File: src/rtl/mul_arbiter_if.sv
// mul_arbiter_if
//   Bundles the requester handshake, the response return path and the
//   multiplier control/data lines of one mul_arbiter instance.
//   Parameters: N (operand width), NUM_REQ (number of requesters).
//   Modports:
//     slave  - the arbiter: takes requests and mul results, drives
//              req_ready/rsp_* and the mul control/operand lines
//     master - the environment: requesters plus the multiplier
//   Signals:
//     req_valid[NUM_REQ], req_a/req_b[NUM_REQ*N] (requester i at [i*N +: N])
//     req_ready[NUM_REQ], rsp_valid[NUM_REQ], rsp_data[2N], rsp_err
//     mul_rst, mul_start, mul_a[N], mul_b[N], mul_out[2N], mul_busy
interface mul_arbiter_if #(
   parameter int N       = 16,
   parameter int NUM_REQ = 2
);
   logic [NUM_REQ-1:0]   req_valid;
   logic [NUM_REQ*N-1:0] req_a;
   logic [NUM_REQ*N-1:0] req_b;
   logic [NUM_REQ-1:0]   req_ready;
   logic [NUM_REQ-1:0]   rsp_valid;
   logic [2*N-1:0]       rsp_data;
   logic                 rsp_err;
   logic                 mul_rst;
   logic                 mul_start;
   logic [N-1:0]         mul_a;
   logic [N-1:0]         mul_b;
   logic [2*N-1:0]       mul_out;
   logic                 mul_busy;

   modport slave (
      input  req_valid, req_a, req_b, mul_out, mul_busy,
      output req_ready, rsp_valid, rsp_data, rsp_err,
             mul_rst, mul_start, mul_a, mul_b
   );

   modport master (
      output req_valid, req_a, req_b, mul_out, mul_busy,
      input  req_ready, rsp_valid, rsp_data, rsp_err,
             mul_rst, mul_start, mul_a, mul_b
   );
endinterface

File: src/rtl/mul_arbiter.sv
// mul_arbiter
//   Shares one shift-add multiplier between NUM_REQ requesters. Requests are
//   granted round-robin; for each grant the arbiter clears the multiplier
//   accumulator, holds start high for two cycles, waits for busy to drop and
//   returns the product to the granted requester with a one-cycle rsp_valid.
//   Ports:
//     clk  - clock, rising edge
//     rst  - asynchronous, active-high reset
//     bus  - mul_arbiter_if.slave (requests, responses, multiplier lines)
//   Optional feature: define MUL_ARB_TIMEOUT_EN to bound the WAIT state.
//   A multiplier still busy after N+4 WAIT cycles is reset and the requester
//   gets rsp_valid with rsp_err=1 and rsp_data=0. Without the macro WAIT
//   waits indefinitely and rsp_err is tied 0.
//
//   state  | meaning
//   -------+-----------------------------------------------------------
//   IDLE   | no operation; grant next requester round-robin
//   CLEAR  | mul_rst high one cycle to clear the accumulator
//   LAUNCH | mul_start high for two cycles
//   WAIT   | wait for mul_busy low, then capture product and respond
module mul_arbiter #(
   parameter int N       = 16,
   parameter int NUM_REQ = 2
) (
   input  logic          clk,
   input  logic          rst,
   mul_arbiter_if.slave  bus
);

   localparam int IDX_W = (NUM_REQ > 1) ? $clog2(NUM_REQ) : 1;

   typedef enum logic [1:0] {
      S_IDLE,
      S_CLEAR,
      S_LAUNCH,
      S_WAIT
   } state_t;

   state_t               state;
   logic [IDX_W-1:0]     ptr;
   logic                 launch_cnt;
   logic [NUM_REQ-1:0]   req_ready_q;
   logic [NUM_REQ-1:0]   rsp_valid_q;
   logic [2*N-1:0]       rsp_data_q;
   logic                 mul_rst_q;
   logic                 mul_start_q;
   logic [N-1:0]         mul_a_q;
   logic [N-1:0]         mul_b_q;

`ifdef MUL_ARB_TIMEOUT_EN
   localparam int CNT_W = $clog2(N + 4) + 1;
   // Loaded on WAIT entry; terminal count reached on the (N+4)th busy cycle.
   localparam logic [CNT_W-1:0] WAIT_LOAD = CNT_W'(N + 3);

   logic [CNT_W-1:0]     wait_cnt;
   logic                 rsp_err_q;
`endif

   // Round-robin scan: first requester after ptr, wrapping around.
   logic                 gnt_found;
   logic [IDX_W-1:0]     gnt_idx;
   logic [IDX_W-1:0]     cand;
   int                   scan;

   always_comb begin
      gnt_found = 1'b0;
      gnt_idx   = '0;
      cand      = '0;
      scan      = 0;
      for (int k = 1; k <= NUM_REQ; k++) begin
         scan = (int'(ptr) + k) % NUM_REQ;
         cand = IDX_W'(scan);
         if (!gnt_found && bus.req_valid[cand]) begin
            gnt_found = 1'b1;
            gnt_idx   = cand;
         end
      end
   end

   always_ff @(posedge clk or posedge rst) begin
      if (rst) begin
         state       <= S_IDLE;
         ptr         <= IDX_W'(NUM_REQ - 1);
         launch_cnt  <= 1'b0;
         req_ready_q <= '0;
         rsp_valid_q <= '0;
         rsp_data_q  <= '0;
         mul_rst_q   <= 1'b0;
         mul_start_q <= 1'b0;
         mul_a_q     <= '0;
         mul_b_q     <= '0;
`ifdef MUL_ARB_TIMEOUT_EN
         wait_cnt    <= '0;
         rsp_err_q   <= 1'b0;
`endif
      end else begin
         // Handshake pulses and the clear strobe are single-cycle by default.
         req_ready_q <= '0;
         rsp_valid_q <= '0;
         mul_rst_q   <= 1'b0;
`ifdef MUL_ARB_TIMEOUT_EN
         rsp_err_q   <= 1'b0;
`endif
         case (state)
            S_IDLE: begin
               mul_start_q <= 1'b0;
               if (gnt_found) begin
                  req_ready_q[gnt_idx] <= 1'b1;
                  mul_a_q              <= bus.req_a[gnt_idx*N +: N];
                  mul_b_q              <= bus.req_b[gnt_idx*N +: N];
                  ptr                  <= gnt_idx;
                  mul_rst_q            <= 1'b1;
                  state                <= S_CLEAR;
               end
            end

            S_CLEAR: begin
               mul_start_q <= 1'b1;
               launch_cnt  <= 1'b1;
               state       <= S_LAUNCH;
            end

            // Two start cycles so the multiplier's edge detector always
            // samples a rising edge.
            S_LAUNCH: begin
               if (launch_cnt == 1'b0) begin
                  mul_start_q <= 1'b0;
                  state       <= S_WAIT;
`ifdef MUL_ARB_TIMEOUT_EN
                  wait_cnt    <= WAIT_LOAD;
`endif
               end else begin
                  launch_cnt <= launch_cnt - 1'b1;
               end
            end

            S_WAIT: begin
               if (!bus.mul_busy) begin
                  rsp_data_q       <= bus.mul_out;
                  rsp_valid_q[ptr] <= 1'b1;
                  state            <= S_IDLE;
               end
`ifdef MUL_ARB_TIMEOUT_EN
               else if (wait_cnt == '0) begin
                  mul_rst_q        <= 1'b1;
                  rsp_data_q       <= '0;
                  rsp_valid_q[ptr] <= 1'b1;
                  rsp_err_q        <= 1'b1;
                  state            <= S_IDLE;
               end else begin
                  wait_cnt <= wait_cnt - 1'b1;
               end
`endif
            end

            default: begin
               mul_start_q <= 1'b0;
               state       <= S_IDLE;
            end
         endcase
      end
   end

   assign bus.req_ready = req_ready_q;
   assign bus.rsp_valid = rsp_valid_q;
   assign bus.rsp_data  = rsp_data_q;
   assign bus.mul_rst   = mul_rst_q;
   assign bus.mul_start = mul_start_q;
   assign bus.mul_a     = mul_a_q;
   assign bus.mul_b     = mul_b_q;
`ifdef MUL_ARB_TIMEOUT_EN
   assign bus.rsp_err   = rsp_err_q;
`else
   assign bus.rsp_err   = 1'b0;
`endif

endmodule
File: src/flat_wrapper.sv
// flat-port wrapper written by rule: the top's interface ports become plain ports
module mul_arbiter_flat 
#(
   parameter int N       = 16,
   parameter int NUM_REQ = 2
)
  (clk, rst, bus_req_valid, bus_req_a, bus_req_b, bus_mul_out, bus_mul_busy, bus_req_ready, bus_rsp_valid, bus_rsp_data, bus_rsp_err, bus_mul_rst, bus_mul_start, bus_mul_a, bus_mul_b);
  mul_arbiter_if #(.N(N), .NUM_REQ(NUM_REQ)) bus_i ();
  input  logic clk;
  input  logic rst;
  input wire logic [$bits(bus_i.req_valid)-1:0] bus_req_valid;
  input wire logic [$bits(bus_i.req_a)-1:0] bus_req_a;
  input wire logic [$bits(bus_i.req_b)-1:0] bus_req_b;
  input wire logic [$bits(bus_i.mul_out)-1:0] bus_mul_out;
  input wire logic [$bits(bus_i.mul_busy)-1:0] bus_mul_busy;
  output wire logic [$bits(bus_i.req_ready)-1:0] bus_req_ready;
  output wire logic [$bits(bus_i.rsp_valid)-1:0] bus_rsp_valid;
  output wire logic [$bits(bus_i.rsp_data)-1:0] bus_rsp_data;
  output wire logic [$bits(bus_i.rsp_err)-1:0] bus_rsp_err;
  output wire logic [$bits(bus_i.mul_rst)-1:0] bus_mul_rst;
  output wire logic [$bits(bus_i.mul_start)-1:0] bus_mul_start;
  output wire logic [$bits(bus_i.mul_a)-1:0] bus_mul_a;
  output wire logic [$bits(bus_i.mul_b)-1:0] bus_mul_b;
  assign bus_i.req_valid = bus_req_valid;
  assign bus_i.req_a = bus_req_a;
  assign bus_i.req_b = bus_req_b;
  assign bus_i.mul_out = bus_mul_out;
  assign bus_i.mul_busy = bus_mul_busy;
  assign bus_req_ready = bus_i.req_ready;
  assign bus_rsp_valid = bus_i.rsp_valid;
  assign bus_rsp_data = bus_i.rsp_data;
  assign bus_rsp_err = bus_i.rsp_err;
  assign bus_mul_rst = bus_i.mul_rst;
  assign bus_mul_start = bus_i.mul_start;
  assign bus_mul_a = bus_i.mul_a;
  assign bus_mul_b = bus_i.mul_b;
  mul_arbiter #(.N(N), .NUM_REQ(NUM_REQ)) u_core (.clk(clk), .rst(rst), .bus(bus_i));
endmodule
File: config.mk
export PLATFORM = asap7
export DESIGN_NAME = mul_arbiter_flat
export DESIGN_NICKNAME = d
export VERILOG_FILES = /design/src/rtl/mul_arbiter_if.sv /design/src/rtl/mul_arbiter.sv /design/src/flat_wrapper.sv
export SDC_FILE = /design/constraint.sdc
export NUM_CORES = 1
export LEC_CHECK = 0
export BUFFER_PORTS_ARGS = -buffer_cell BUFx4_ASAP7_75t_R
export CAP_MARGIN = 0
export CORE_AREA = 1 1 14.9 8.2
export CORNER = BC
export CTS_BUF_LIST = BUFx4_ASAP7_75t_R BUFx8_ASAP7_75t_R
export DETAILED_ROUTE_END_ITERATION = 7
export DIE_AREA = 0 0 15.9 9.2
export PLACE_DENSITY_LB_ADDON = 0.25
export SLEW_MARGIN = 10
export SYNTH_ARGS = -nofsm -noshare
export SYNTH_HDL_FRONTEND = slang
export SYNTH_SLANG_ARGS = --single-unit
File: constraint.sdc
# times in ps, capacitances in fF
create_clock -name clk -period 370 [get_ports clk]
set_input_delay 55.5 -clock clk [delete_from_list [all_inputs] [get_ports clk]]
set_output_delay 55.5 -clock clk [all_outputs]
set_load 1 [all_outputs]
==> results of run 1 <==
[worst min path at each step]
stage,from,end,slack (ps),depth (start not counted)
after floorplan,u_core.ptr,u_core.bus.rsp_valid[1],46,1
after global placement,u_core.bus.mul_a[3],u_core.bus.mul_a[3],48,2
after detailed placement,u_core.ptr,u_core.bus.rsp_valid[1],48,1
after CTS,rst,u_core.bus.rsp_data[4],20,2
after global routing,rst,u_core.bus.rsp_data[28],19,2
final,rst,u_core.bus.rsp_data[28],20,2
[metal layers]
| metal | routed length [microns] | vias to the layer above | global-route usage, % |
|---|---|---|---|
| M7 | 0 | - | 0 |
| M6 | 0 | 0 | 0 |
| M5 | 81 | 0 | 4.52 |
| M4 | 198 | 99 | 5.63 |
| M3 | 528 | 365 | 18.6 |
| M2 | 425 | 2141 | 23.6 |
| M1 | - | 1490 | - |
[area by class of cell]
class	count	area, sq um
repair buffers	174	17.7
multi-input cells	175	17.9
fillers	485	23.5
clock inverters	5	0.437
inverters	78	3.46
flip-flops and latches	74	28.1
clock buffers	11	1.27
well taps	52	1.52
tie cells	75	3.28
[worst max-delay path, cell delays in order (launching register included)]
cell	delay (ps)
DFFASRHQNx1	57
OR3x2	62
INVx1	15
BUFx3	37
OA21x2	25
[power groups by stage]
stage	Combinational, mW	Clock [mW]	Sequential, mW
3_3_place_gp	0.788	0	0.584
3_5_place_dp	0.799	0	0.586
4_1_cts	0.802	0.204	0.576
2_1_floorplan	0.485	0	0.582
5_1_grt	0.832	0.213	0.581
6_report	0.798	0.202	0.576
[metrics by stage]
stage	cell area, sq um	worst slack (ps)
2_1_floorplan	54.3	120
3_3_place_gp	71.9	145
3_5_place_dp	71.9	144
4_1_cts	73.6	154
5_1_grt	73.6	143
6_report	73.6	150
[cells in the final DEF, fill, tap and decap left out, drive strengths merged]
cell type,n
OA22,31
DFFASRHQN,74
AND2,34
BUF,185
TIELO,1
MAJ,1
OR3,1
OR2,32
AO21,35
AO222,1
TIEHI,74
OAI21,2
NOR2,4
OA21,34
INV,83
[state kept, by name, summed over array words and instances, names as in the netlist]
name and count:
u_core.bus.mul_a 16, u_core.bus.mul_b 16, u_core.bus.mul_rst 1, u_core.bus.mul_start 1, u_core.bus.req_ready 2, u_core.bus.rsp_data 32
u_core.bus.rsp_valid 2, u_core.launch_cnt 1, u_core.ptr 1, u_core.state 2
[logic make-up (layout without fill, tap and decap cells)]
logic type	count (synthesis)	in the layout
compound gates	103	103
fa+ha+maj	1	1
buf+inv	97	268
flops	74	74
other cells	2	75
simple gates	71	71
==> results.py, run 1 <==
metrics = {
    "timing": {
        "holdWs_ps": 19.6,
        "worst_slew_pin_slew_ps": 153,
        "slew_headroom_pct": 52.0,
        "fin_tns_setup_ps": 0,
        "drv_slew": 0,
        "hold_violations": 0,
        "min_period_over_period_pct": 59.4,
        "max_freq_ghz": 4.55,
        "rsz0062_at_grt": "false",
        "finalSetupViolCount": 0,
        "post-route-min-period_ps": 220,
        "skew_ps": 2.74,
    },
    "floorplan": {
        "start_util_pct": 52.7,
        "rows": 26,
        "core_area_sq_um": 97.0,
        "die_area_sq_um": 146,
        "pin_count": 172,
        "die_height_microns": 9.20,
        "fp.dieW_microns": 15.9,
    },
    "routing": {
        "vias_per_cell": 6.36,
        "drtIter0Drc": 66,
        "routed_wl_mm": 1.23,
        "wl_per_cell_microns": 1.91,
        "drc": 0,
        "route.antenna.remaining_nets": 0,
        "vias": 4095,
        "first_pass_iters": 4,
    },
    "synth": {
        "netlist_area_sq_um": 51.1,
        "synth_xor_area_share_pct": 0,
        "synth_seq_cells": 74,
        "synth-compound-area-share_pct": 22.4,
        "yosysUniqueCellTypes": 20,
        "async_flop_share_pct": 100,
        "synthTopCellsByCount": "INVx1, DFFASRHQNx1, AO21x1, OA21x2, AND2x2",
        "ys_warn_count": 1,
        "synth_most_common_cell": "INVx1",
        "synth_top_cell_by_area": "DFFASRHQNx1",
        "synth-simple-area-share_pct": 12.3,
        "yosysTopAreaCellShare_pct": 54.9,
        "synth_adder_area_share_pct": 0.257,
        "syn_area_per_cell_sq_um": 0.147,
        "synth_ff_type": "DFFASRHQNx1",
        "netlist_instances": 348,
        "ys_seq_area_share_pct": 54.9,
        "yosys-top-cells-area": "DFFASRHQNx1, OA22x2, OA21x2",
        "synth_comb_area_leader": "compound AO/OA/AOI/OAI gates",
    },
    "worst_setup_path": {
        "endpoint": "u_core.bus.rsp_data[5]",
        "setup.worst_path.end_class": "register",
        "required_ps": 404,
        "crit_fanout": 35,
        "worstSetupPathType": "register to register",
        "reg2reg_depth": 4,
        "r2r_slack_ps": 150,
        "reg2reg_from": "u_core.state[1]",
        "worstPathArrival_ps": 254,
        "start_kind": "register",
        "r2r-end": "u_core.bus.rsp_data[5]",
        "cp-startpoint": "u_core.state[1]",
    },
    "run": {
        "cap_violations": 0,
    },
    "outcome": {
        "outcome": "completed",
    },
    "cts": {
        "clk_pin_slew_ps": 19,
        "post_cts_resized": 0,
        "cts_tree": "built",
        "cts_buffers": 9,
        "cts_setup_buffers": 0,
        "cts_max_level": 3,
        "cts.path.max_buffers": 2,
        "clock_sinks": 74,
        "insertion_delay_ps": 46,
        "cts_hold_buf": 0,
        "cts-root-buf": "BUFx4",
    },
    "place": {
        "numPortBuffers": 170,
        "dp_cells": 628,
        "dp_hpwl_microns": 953,
        "place_congestion": 0.585,
    },
    "power_and_ir_drop": {
        "p_int_mw": 1.11,
        "p_per_area_mw_per_mm2": 21400,
        "ir_drop_v": 0.00500,
        "switching_share_pct": 29.9,
        "total_power_mw": 1.58,
        "switching_power_mw": 0.471,
        "p_leak_nw": 39.6,
        "power_frac_clock_pct": 12.8,
        "seqPwrFrac_pct": 36.6,
        "power_frac_comb_pct": 50.6,
    },
    "layout": {
        "synthToLayoutAreaGrowth_pct": 43.9,
        "drive_above_1_share_pct": 55.1,
        "finalNetCount": 688,
        "final_core_util_pct": 75.8,
        "fin_cells": 644,
        "diodes": 0,
    },
    "global_route": {
        "grt_max_degree": 36,
        "grt_pass1_vias": 4021,
        "grt-ovfl-total": 0,
        "track_usage_pct": 10.5,
        "grt_pass1_wl_mm": 1.94,
    },
    "worst_hold_path": {
        "hold_class": "input pin to asynchronous set/reset pin",
    },
}
No activity file was read; power rests on OpenSTA's default activity.
==> run 2: changes to the inputs <==
--- a/config.mk
+++ b/config.mk
@@ -7,11 +7,11 @@
 export LEC_CHECK = 0
 export BUFFER_PORTS_ARGS = -buffer_cell BUFx4_ASAP7_75t_R
 export CAP_MARGIN = 0
-export CORE_AREA = 1 1 14.9 8.2
+export CORE_AREA = 1 1 16.1 8.8
 export CORNER = BC
 export CTS_BUF_LIST = BUFx4_ASAP7_75t_R BUFx8_ASAP7_75t_R
 export DETAILED_ROUTE_END_ITERATION = 7
-export DIE_AREA = 0 0 15.9 9.2
+export DIE_AREA = 0 0 17.1 9.8
 export PLACE_DENSITY_LB_ADDON = 0.25
 export SLEW_MARGIN = 10
 export SYNTH_ARGS = -nofsm -noshare
==> constraint.sdc (replaced) <==
# times in ps, capacitances in fF
create_clock -name clk -period 190 [get_ports clk]
set_input_delay 28.5 -clock clk [delete_from_list [all_inputs] [get_ports clk]]
set_output_delay 28.5 -clock clk [all_outputs]
set_load 1 [all_outputs]
==> run 2 against run 1 <==
  * Sequential power increased by 94%
  * Clock skew increased by 0.088 ps
  * Non-clock buffer count increased by 6
  * Total power increased by 92%
  * Sequential cell count unchanged
  * Fmax increased by 30%
  * Critical endpoint is now u_core.bus.mul_a[6]
==> results.py, run 2 (synthesis results as in run 1) <==
metrics = {
    "worst_setup_path": {
        "reg2reg_from": "u_core.state[1]",
        "worstSetupPathType": "register to register",
        "reg2reg_depth": 4,
        "r2r-end": "u_core.bus.mul_a[6]",
        "start_kind": "register",
        "r2r_slack_ps": 21,
        "required_ps": 222,
        "worstPathArrival_ps": 201,
        "setup.worst_path.end_class": "register",
        "crit_fanout": 33,
    },
    "global_route": {
        "grt-ovfl-total": 0,
        "grt_pass1_vias": 3728,
        "track_usage_pct": 9.11,
        "grt_max_degree": 35,
        "grt_pass1_wl_mm": 1.97,
    },
    "timing": {
        "worst_slew_pin_slew_ps": 77.2,
        "min_period_over_period_pct": 88.7,
        "drv_slew": 0,
        "fin_tns_setup_ps": 0,
        "hold_violations": 0,
        "skew_ps": 2.83,
        "slew_headroom_pct": 75.9,
        "setup_ws_ps": 21.5,
        "rsz0062_at_grt": "false",
        "max_freq_ghz": 5.93,
        "post-route-min-period_ps": 169,
        "finalSetupViolCount": 0,
    },
    "cts": {
        "cts-root-buf": "BUFx4",
        "cts.path.max_buffers": 2,
        "cts_setup_buffers": 0,
        "cts_tree": "built",
        "clock_sinks": 74,
        "cts_buffers": 9,
        "insertion_delay_ps": 46,
        "cts_max_level": 3,
        "clk_pin_slew_ps": 18,
    },
    "layout": {
        "fill_cells": 621,
        "synthToLayoutAreaGrowth_pct": 44.9,
        "fin_cells": 653,
        "regArea_sq_um": 28.1,
        "drive_above_1_share_pct": 55.4,
        "layout_common_cells": "BUFx4, INVx1, DFFASRHQNx1, TIEHIx1, AO21x1",
        "final_common_cell": "BUFx4",
        "multi_input_area_sq_um": 17.9,
        "finalNetCount": 694,
        "final_core_util_pct": 65.1,
        "diodes": 0,
        "largest_reg_flops": 32,
    },
    "place": {
        "dpl_worst_slack_ps": 25.0,
        "place_congestion": 0.548,
        "dp_hpwl_microns": 952,
        "dp_cells": 636,
        "numPortBuffers": 170,
    },
    "floorplan": {
        "die_area_sq_um": 168,
        "die_height_microns": 9.80,
        "rows": 28,
        "start_util_pct": 44.9,
        "core_area_sq_um": 114,
        "fp.dieW_microns": 17.1,
        "pin_count": 172,
    },
    "routing": {
        "wl_m3_microns": 464,
        "vias": 4091,
        "first_pass_iters": 3,
        "routed-wl-m4_microns": 194,
        "routed_wl_mm": 1.23,
        "route.antenna.remaining_nets": 0,
        "route.layer.m2.wl_microns": 507,
        "wl_per_cell_microns": 1.89,
        "vias_per_cell": 6.26,
        "drc": 0,
        "drtIter0Drc": 84,
    },
    "power_and_ir_drop": {
        "p_per_area_mw_per_mm2": 40900,
        "p_leak_nw": 40.0,
        "ir_drop_v": 0.0102,
        "total_power_mw": 3.03,
    },
    "outcome": {
        "outcome": "completed",
    },
    "worst_hold_path": {
        "min_delay_path_depth": 2,
        "hold_class": "input pin to register",
        "holdPathEnd": "u_core.bus.mul_a[15]",
        "hp-start": "bus_req_a[31]",
    },
    "run": {
        "cap_violations": 0,
    },
}
==> run 2: changes by cell type in the layout (fill, tap and decap cells not counted) <==
cell    before  now
INVx4        3    0
BUFx8        2    1
BUFx2        0    2
INVx2        1    4
BUFx3        4    5
BUFx6f       0    3
==> run 2: routing by layer <==
| metal | vias to the layer above | part of all wire [%] | track usage, % |
|---|---|---|---|
| M5 | 0 | 5.4 | 3.23 |
| M4 | 84 | 16 | 5.82 |
| M6 | 0 | 0 | 0 |
| M2 | 2141 | 41 | 23.1 |
| M3 | 365 | 38 | 13.4 |
| M7 | - | 0 | 0 |
| M1 | 1501 | - | - |
==> run 2: area by class of cell <==
class                      count  share of cell area (%)
clock inverter                 5                   0.472
multi-input combinational    175                    24.1
timing repair buffer         180                    24.8
inverter                      78                    4.66
sequential                    74                    37.9
tie                           75                    4.43
clock buffer                  10                    1.48
tap                           56                    2.20
==> run 2: worst max path at each step <==
stage                    startpoint                   end  slack, ps
CTS                 u_core.state[1]  u_core.bus.mul_a[15]         23
detailed placement  u_core.state[1]  u_core.bus.mul_a[15]         25
finish              u_core.state[1]   u_core.bus.mul_a[6]         21
global route        u_core.state[1]   u_core.bus.mul_b[3]         16
floorplan           u_core.state[1]  u_core.bus.mul_a[10]         26
global placement    u_core.state[1]   u_core.bus.mul_b[3]         27
==> run 2: repair_timing <==
item / CTS / global route
resized for setup: 0 / 0
endpoints found under the hold margin: 13 / 1
hold buffers: 1 / 1
==> run 2: power by group <==
part / switching [mW] / total, mW / internal (mW)
sequential: 0.0963 / 1.12 / 1.02
combinational: 0.596 / 1.56 / 0.960
clock: 0.204 / 0.352 / 0.149
total: 0.896 / 3.03 / 2.13
==> run 2: per-stage QoR <==
step	hold WS [ps]	instance area [sq um]
2_1_floorplan	35.0	54.3
4_1_cts	1.28	74.0
5_1_grt	1.57	74.1
6_report	4.11	74.1
3_3_place_gp	45.8	72.5
3_5_place_dp	45.1	72.5
==> run 2: worst max-delay path: stages (launching register included) <==
cell,delay [ps]
DFFASRHQNx1,56
AND2x4,22
OAI21x1,15
INVx3,32
OA22x2,26
